--- src/rtl/cmp_pkg.sv ---
// Shared types and defaults for the comparator-result tally block.
package cmp_pkg;

    localparam int unsigned CNT_W_DEF = 16;

    // Class of the most recent accepted sample; ClsNone after reset, clear or a malformed sample.
    typedef enum logic [1:0] {
        ClsNone,
        ClsGt,
        ClsLt,
        ClsEq
    } cls_e;

    // Snapshot handshake states.
    typedef enum logic {
        StIdle,
        StHold
    } state_e;

endpackage

--- src/rtl/sat_cnt.sv ---
// Saturating up-counter with synchronous clear; holds at all-ones instead of wrapping.
module sat_cnt
    import cmp_pkg::*;
#(
    parameter int unsigned CNT_W = CNT_W_DEF
) (
    input  logic             clk,
    input  logic             rst,
    input  logic             i_inc,
    input  logic             i_clr,
    output logic [CNT_W-1:0] o_cnt
);

    localparam logic [CNT_W-1:0] MaxVal = '1;

    logic [CNT_W-1:0] r_cnt;

    // Count register: reset/clear win, otherwise increment until saturated.
    always_ff @(posedge clk) begin
        if (rst || i_clr) begin
            r_cnt <= '0;
        end else if (i_inc && (r_cnt != MaxVal)) begin
            r_cnt <= r_cnt + CNT_W'(1);
        end
    end

    assign o_cnt = r_cnt;

endmodule

--- src/rtl/cmp_tally.sv ---
// Tallies comparator results by class, tracks run lengths and offers a held snapshot.
module cmp_tally
    import cmp_pkg::*;
#(
    parameter int unsigned CNT_W = CNT_W_DEF
) (
    input  logic             clk,
    input  logic             rst,
    input  logic             in_vld,
    input  logic             Gt,
    input  logic             Lt,
    input  logic             Eq,
    input  logic             clr,
    input  logic             rd_req,
    input  logic             snap_rdy,
    output logic             snap_vld,
    output logic [CNT_W-1:0] snap_gt,
    output logic [CNT_W-1:0] snap_lt,
    output logic [CNT_W-1:0] snap_eq,
    output logic [CNT_W-1:0] snap_err,
    output logic [CNT_W-1:0] snap_max_run,
    output logic [CNT_W-1:0] run_len
);

    localparam logic [CNT_W-1:0] MaxVal = '1;

    cls_e             w_cls;
    logic             w_accept;
    logic             w_valid;
    logic             w_err;
    logic [CNT_W-1:0] w_run_next;
    logic [CNT_W-1:0] w_gt_cnt;
    logic [CNT_W-1:0] w_lt_cnt;
    logic [CNT_W-1:0] w_eq_cnt;
    logic [CNT_W-1:0] w_err_cnt;
    logic             w_capture;
    state_e           w_state_next;

    cls_e             r_last_cls;
    logic [CNT_W-1:0] r_run_len;
    logic [CNT_W-1:0] r_max_run;
    state_e           r_state;
    logic [CNT_W-1:0] r_snap_gt;
    logic [CNT_W-1:0] r_snap_lt;
    logic [CNT_W-1:0] r_snap_eq;
    logic [CNT_W-1:0] r_snap_err;
    logic [CNT_W-1:0] r_snap_max;

    // Sample classification and the run length this sample would produce.
    always_comb begin
        w_accept = in_vld && !clr;
        unique case ({Gt, Lt, Eq})
            3'b100:  w_cls = ClsGt;
            3'b010:  w_cls = ClsLt;
            3'b001:  w_cls = ClsEq;
            default: w_cls = ClsNone;
        endcase
        w_valid = w_accept && (w_cls != ClsNone);
        w_err   = w_accept && (w_cls == ClsNone);
        if ((w_cls == r_last_cls) && (r_last_cls != ClsNone)) begin
            w_run_next = (r_run_len == MaxVal) ? r_run_len : r_run_len + CNT_W'(1);
        end else begin
            w_run_next = CNT_W'(1);
        end
    end

    sat_cnt #(.CNT_W(CNT_W)) u_gt_cnt (
        .clk   (clk),
        .rst   (rst),
        .i_inc (w_valid && (w_cls == ClsGt)),
        .i_clr (clr),
        .o_cnt (w_gt_cnt)
    );

    sat_cnt #(.CNT_W(CNT_W)) u_lt_cnt (
        .clk   (clk),
        .rst   (rst),
        .i_inc (w_valid && (w_cls == ClsLt)),
        .i_clr (clr),
        .o_cnt (w_lt_cnt)
    );

    sat_cnt #(.CNT_W(CNT_W)) u_eq_cnt (
        .clk   (clk),
        .rst   (rst),
        .i_inc (w_valid && (w_cls == ClsEq)),
        .i_clr (clr),
        .o_cnt (w_eq_cnt)
    );

    sat_cnt #(.CNT_W(CNT_W)) u_err_cnt (
        .clk   (clk),
        .rst   (rst),
        .i_inc (w_err),
        .i_clr (clr),
        .o_cnt (w_err_cnt)
    );

    // Run tracking: malformed samples break the run, max_run follows the new run on the same edge.
    always_ff @(posedge clk) begin
        if (rst || clr) begin
            r_last_cls <= ClsNone;
            r_run_len  <= '0;
            r_max_run  <= '0;
        end else if (w_err) begin
            r_last_cls <= ClsNone;
            r_run_len  <= '0;
        end else if (w_valid) begin
            r_last_cls <= w_cls;
            r_run_len  <= w_run_next;
            if (w_run_next > r_max_run) begin
                r_max_run <= w_run_next;
            end
        end
    end

    // Snapshot FSM next state; snap_vld is purely a function of the state register.
    always_comb begin
        w_state_next = r_state;
        w_capture    = 1'b0;
        snap_vld     = 1'b0;
        unique case (r_state)
            StIdle: begin
                if (rd_req) begin
                    w_capture    = 1'b1;
                    w_state_next = StHold;
                end
            end
            StHold: begin
                snap_vld = 1'b1;
                if (snap_rdy) begin
                    w_state_next = StIdle;
                end
            end
            default: w_state_next = StIdle;
        endcase
    end

    // State and snapshot registers; capture takes pre-edge live values, clr never touches them.
    always_ff @(posedge clk) begin
        if (rst) begin
            r_state    <= StIdle;
            r_snap_gt  <= '0;
            r_snap_lt  <= '0;
            r_snap_eq  <= '0;
            r_snap_err <= '0;
            r_snap_max <= '0;
        end else begin
            r_state <= w_state_next;
            if (w_capture) begin
                r_snap_gt  <= w_gt_cnt;
                r_snap_lt  <= w_lt_cnt;
                r_snap_eq  <= w_eq_cnt;
                r_snap_err <= w_err_cnt;
                r_snap_max <= r_max_run;
            end
        end
    end

    assign snap_gt      = r_snap_gt;
    assign snap_lt      = r_snap_lt;
    assign snap_eq      = r_snap_eq;
    assign snap_err     = r_snap_err;
    assign snap_max_run = r_snap_max;
    assign run_len      = r_run_len;

endmodule

--- config.mk ---
export PLATFORM = ihp-sg13g2
export DESIGN_NAME = cmp_tally
export DESIGN_NICKNAME = d
export VERILOG_FILES = /design/src/rtl/cmp_pkg.sv /design/src/rtl/sat_cnt.sv /design/src/rtl/cmp_tally.sv
export SDC_FILE = /design/constraint.sdc
export NUM_CORES = 1
export LEC_CHECK = 0
export ABC_AREA = 1
export BUFFER_PORTS_ARGS = -buffer_cell sg13g2_buf_2
export CAP_MARGIN = 25
export CORE_ASPECT_RATIO = 0.5
export CORE_UTILIZATION = 45
export DETAILED_ROUTE_END_ITERATION = 8
export PLACE_DENSITY = 0.65
export SKIP_LAST_GASP = 1
export SLEW_MARGIN = 25
export SYNTH_ARGS = -nofsm -noshare
export SYNTH_HDL_FRONTEND = slang
export SYNTH_HIERARCHICAL = 1
export SYNTH_SLANG_ARGS = --single-unit
--- constraint.sdc ---
create_clock -name clk -period 3.3 [get_ports clk]
set_clock_uncertainty 0.1 [all_clocks]
set_input_delay 0.33 -clock clk [delete_from_list [all_inputs] [get_ports clk]]
set_output_delay 0.33 -clock clk [all_outputs]
set_load 0.005 [all_outputs]
==> metrics.yaml, run 1 <==
rsz0062_at_grt: "no"
wirelength_mm: 31.3
setup_violations: 0
status: "complete, but fails checks"
routabilityCongestion: 0.460
maxCapViolations: 0
power_frac_seq_pct: 55.8
hold_buffers: 0
synth_area_um2: 16900
mostFrequentLayoutCells: "179 x dfrbpq_1, 179 x tiehi, 178 x inv_1"
cts_buffer_depth: 3
num-nets-final: 1505
seq_area_frac_synth_pct: 51.8
p_leak_uw: 1.06
viasPerCell: 5.35
vias: 8068
routedWlPerCell_um: 20.8
setup_tns_ps: 0
drv_fanout: 1
antenna_found_initial: 0
hold_slack_ps: 70.7
drt-pass1-iter-count: 4
dp_worst_setup_slack_ps: 119
core-area_um2: 36200
required_ps: 3450
busiest_layer: "Metal2"
fin_crit_sh_pct: 90.7
power.total_uw: 5480
ys_seq_elements: 179
relSlewSlack_pct: 77.2
track_usage_pct: 7.85
die_h_um: 172
hold_viol: 0
clkTransAtPathRegs_ps: 30
grtUsagemetal2_pct: 21.1
grt_max_degree: 17
tightest_slew_ps: 572
synth_area_leaders: "dfrbpq_1 52%, a21oi_1 8.6%, nand2_1 7.0%"
fin_area_um2: 20700
worst-setup-path-type: "reg -> reg"
worst_setup_path_start_kind: "flop"
gr-total-overflow: 0
start_util_pct: 46.7
cp_max_fo: 8
first_global_vias: 7982
violations: "fanout limit"
die_area_um2: 53200
die-width_um: 309
p_sw_uw: 911
drv_slew: 0
cts_root_buf: "buf_8"
synth_area_leader_cell: "dfrbpq_1"
yosys_warnings: 7
synth_top_cell_area_share_pct: 51.8
end_kind: "flop"
ys_types: 29
nFillCells: 2010
powerDensity_nw_per_um2: 265
cts.sinks: 179
worstSkewPairLatency_ps: 370
holdCritPathClass: "in -> reg"
swShare_pct: 16.6
postSynthCellCount: 1135
p_clk_share_pct: 39.5
area_growth_pct: 22.3
p_int_uw: 4570
cts_tree: "built"
postCtsSetupBuffers: 0
cts_made_buffers: 49
grtUsagemetal4_pct: 0.156
antenna_cells: 0
antenna_left: 0
taps: 0
syn_area_per_cell_um2: 14.9
pwr-share-comb_pct: 4.8
metal3_usage_pct: 11.3
multi_input_area_um2: 6580
ios: 106
cts_resized: 0
fmax_mhz: 334
drtIter0Drc: 384
drive_above_1_share_pct: 13.6
h-tree-depth: 5
dp_hpwl_mm: 24.2
grt_pass1_wl_mm: 50.5
cp_data_arrival_time_ps: 3150
drc: 0
rows: 35
placed_area_um2: 19100
finalCriticalPeriod_ps: 2990
ir_drop_v: 0.00561
worst_slack_ps: 307
seqCellArea_um2: 8770
portBuffers: 105
-- registers in the layout (all words and copies together) (netlist names) --
register / cells
run_len: 16
u_gt_cnt/o_cnt: 16
r_state: 1
u_lt_cnt/o_cnt: 16
snap_max_run: 16
snap_err: 16
r_max_run: 16
snap_gt: 16
r_last_cls: 2
u_err_cnt/o_cnt: 16
u_eq_cnt/o_cnt: 16
snap_eq: 16
snap_lt: 16
-- cell usage after synthesis --
| cell type | number |
|---|---|
| buf_1 | 33 |
| a21oi_2 | 7 |
| nand2_1 | 164 |
| buf_2 | 2 |
| buf_16 | 4 |
| buf_8 | 1 |
| inv_4 | 1 |
| xnor2_1 | 29 |
| nor2b_1 | 20 |
| nand2_2 | 15 |
| and2_1 | 8 |
| nand3_1 | 79 |
| tiehi | 5 |
| nand4_1 | 6 |
| nor4_1 | 4 |
| or2_1 | 1 |
| nor3_2 | 16 |
| o21ai_1 | 102 |
| nor3_1 | 21 |
| dfrbpq_1 | 179 |
| inv_1 | 165 |
| a22oi_1 | 2 |
| a21oi_1 | 160 |
| inv_2 | 5 |
| nand2b_1 | 16 |
| and4_1 | 1 |
| buf_4 | 9 |
| nor2_1 | 74 |
| nor2_2 | 6 |
-- metal layers --
layer	vias up	part of all wire [%]	wire length (um)
Metal5	-	0	0
Metal4	0	2.6	804
Metal3	169	39	12200
Metal2	3516	59	18400
Metal1	4383	-	-
-- kinds of logic after synthesis --
| group | synth area share (%) |
|---|---|
| compound gates | 14.8 |
| xor+xnor | 2.49 |
| buf+inv | 9.09 |
| flops | 51.8 |
| other cells | 0.214 |
| simple gates | 21.6 |
-- critical path: stages (launching register included) --
cell	delay [ps]
dfrbpq_1	230
nand2_2	100
nor3_2	140
nand4_1	120
buf_2	120
nor3_2	120
nand4_1	160
nor3_2	90
nand3_1	170
buf_1	170
nand2_1	90
nand2_1	130
nand2_1	80
nand2_1	70
nor2_1	80
nand2_1	80
nand3_1	60
nand2_1	50
nand2_1	40
nand2_1	70
nand2_2	70
buf_1	160
buf_1	190
nand3_1	100
nor2b_1	90
-- path summary, 6_finish.rpt --
check | startpoint | end | slack (ps) | cells after the start
worst max-delay path | run_len[0] | r_max_run[12] | 310 | 24
worst min-delay path | snap_rdy | r_state | 70 | 3
worst max register to register | run_len[0] | r_max_run[12] | 310 | 24
worst min register to register | u_lt_cnt/o_cnt[8] | snap_lt[8] | 180 | 2
-- power by group through the flow --
stage / combinational, uW / sequential (uW) / clock (uW)
detailed placement: 260 / 3080 / 0
CTS: 262 / 3060 / 2200
finish: 261 / 3060 / 2160
floorplan: 151 / 3080 / 0
global placement: 254 / 3080 / 0
global route: 297 / 3060 / 2310
-- through the flow --
step / util [%] / cells
global placement: 52.7 / 1438
finish: 57.2 / 1507
global route: 57.2 / 1507
detailed placement: 52.7 / 1438
CTS: 57.0 / 1500
floorplan: - / 1309
-- layout make-up --
| type | count | area share (%) |
|---|---|---|
| timing repair buffer | 185 | 7.42 |
| clock buffer | 49 | 7.27 |
| multi-input combinational | 731 | 31.8 |
| sequential | 179 | 42.4 |
| tie | 179 | 6.28 |
| inverter | 171 | 4.57 |
| clock inverter | 13 | 0.342 |
No activity file was read; power rests on OpenSTA's default activity.
==> inputs of run 2 (changes only) <==
--- a/config.mk
+++ b/config.mk
@@ -9,10 +9,9 @@
 export BUFFER_PORTS_ARGS = -buffer_cell sg13g2_buf_2
 export CAP_MARGIN = 25
 export CORE_ASPECT_RATIO = 0.5
-export CORE_UTILIZATION = 45
+export CORE_UTILIZATION = 40
 export DETAILED_ROUTE_END_ITERATION = 8
-export PLACE_DENSITY = 0.65
-export SKIP_LAST_GASP = 1
+export PLACE_DENSITY_LB_ADDON = 0.3
 export SLEW_MARGIN = 25
 export SYNTH_ARGS = -nofsm -noshare
 export SYNTH_HDL_FRONTEND = slang
==> run 2 against run 1 <==
The run still ends with fanout limit unresolved. First-iteration DRC count is 3.9% lower. Hold slack gained 82 ps. Sequential power barely moved.
==> metrics.yaml, run 2 (synthesis gave the netlist of run 1 again) <==
status: "complete, but fails checks"
violations: "fanout limit"
cts_buffer_depth: 3
die_h_um: 180
cp-endpoint: "r_max_run[14]"
critPathLaunch: "run_len[0]"
cp_common_cell: "nand2_1"
rsz0062_at_grt: "no"
hold_slack_ps: 153
postCtsSetupBuffers: 0
worst_slack_ps: 390
worst_setup_path_start_kind: "flop"
vias: 8074
cp_data_arrival_time_ps: 2980
cp_cell_sequence: "nand2_2 > nor3_2 > nand4_1 > nor3_2 > nand4_1 > nor3_2 > nand3_1 > buf_4 > buf_1 > nand2_1 > nand2_1 > nand2_1 > nand2_1 > nor2_1 > nand2_1 > a21oi_1 > and2_1 > a21oi_2 > nand2_2 > inv_4 > buf_1 > nor2_1 > nor2_1"
die_area_um2: 58800
hold_viol: 0
cts.sinks: 179
min-delay-start: "snap_rdy"
dp_hpwl_mm: 24.0
reg2reg_setup_slack_ps: 390
rr_startpoint: "run_len[0]"
relSlewSlack_pct: 84.5
cts_tree: "built"
routedWlPerCell_um: 20.9
area_growth_pct: 26.5
worstSkewPairLatency_ps: 290
num-nets-final: 1502
wirelength_mm: 31.4
critPathSlowestCell: "dfrbpq_1"
r2r_end: "r_max_run[14]"
seqCellArea_um2: 8770
worst-setup-path-type: "reg -> reg"
drt-pass1-iter-count: 4
r2r_cells: 23
core-area_um2: 41700
ir_drop_v: 0.00743
ios: 106
holdCritPathClass: "in -> reg"
drv_slew: 0
grt_max_degree: 17
fmax_mhz: 344
antenna_left: 0
track_usage_pct: 7.07
drive_above_1_share_pct: 13.6
drv_fanout: 1
taps: 0
required_ps: 3370
antenna_found_initial: 0
die-width_um: 326
fin_crit_sh_pct: 88.2
mostFrequentLayoutCells: "179 x dfrbpq_1, 179 x tiehi, 178 x inv_1"
p_leak_uw: 1.38
antenna_cells: 0
hold_buffers: 0
grt_pass1_wl_mm: 51.4
viasPerCell: 5.37
portBuffers: 105
h-tree-depth: 5
setup_violations: 0
end_kind: "flop"
multi_input_area_um2: 6580
routabilityCongestion: 0.459
cts_resized: 0
cts_root_buf: "buf_16"
maxCapViolations: 0
cts_made_buffers: 49
hold_path_depth: 3
nFillCells: 2407
tightest_slew_ps: 388
dp_worst_setup_slack_ps: 132
critPathMaxStageDelay_ps: 240
setup_tns_ps: 0
clkTransAtPathRegs_ps: 20
first_global_vias: 8275
drtIter0Drc: 369
instances_no_fill: 1504
finalCriticalPeriod_ps: 2910
drc: 0
rows: 38
cp_max_fo: 8
powerDensity_nw_per_um2: 295
start_util_pct: 40.6
gr-total-overflow: 0
placedCellCount: 1436
## run 2: cell count changes in the layout (fill, tap and decap cells not counted)
cell | before | now
buf_4 | 0 | 1
buf_8 | 33 | 0
buf_2 | 106 | 105
buf_1 | 79 | 76
buf_16 | 16 | 49
## run 2: cell type report
cell class	instances	share of cell area, %
clock inverters	13	0.331
flip-flops and latches	179	41.0
multi-input cells	731	30.7
inverters	171	4.42
repair buffers	182	7.10
clock buffers	49	10.4
tie cells	179	6.07
## run 2: per-stage QoR
stage               area [um2]  util [%]  total power (uW)
floorplan                18200         -              3230
global placement         19100      45.7              3340
detailed placement       19100      45.7              3340
CTS                      21400      51.2              6350
global route             21400      51.3              6490
finish                   21400      51.3              6310
## run 2: critical path: cells and delay by family, from the launching register on
kind,cells,cell delay (ps)
and+or+nand+nor,17,1870
DFF,1,240
AOI/OAI and AO/OA,2,170
buffers and inverters,4,420
## run 2: how the worst min path moves through the flow
| stage | to | slack, ps |
|---|---|---|
| 2_1_floorplan | snap_eq[7] | 170 |
| 3_3_place_gp | snap_gt[7] | 180 |
| 3_5_place_dp | snap_eq[7] | 180 |
| 4_1_cts | r_state | 120 |
| 5_1_grt | r_state | 130 |
| 6_report | r_state | 150 |
## run 2: report_power, final
part | internal (uW) | switching [uW] | total (uW)
Clock | 2160 | 828 | 2990
Sequential | 3030 | 29.7 | 3060
Combinational | 91.5 | 167 | 259
## run 2: metal layers
layer / up-vias / GRT usage, % / wire, um
Metal2: 3571 / 18.9 / 18500
Metal3: 133 / 10.2 / 12300
Metal4: 5 / 0.131 / 685
Metal5: - / 0 / 28
Metal1: 4365 / - / -
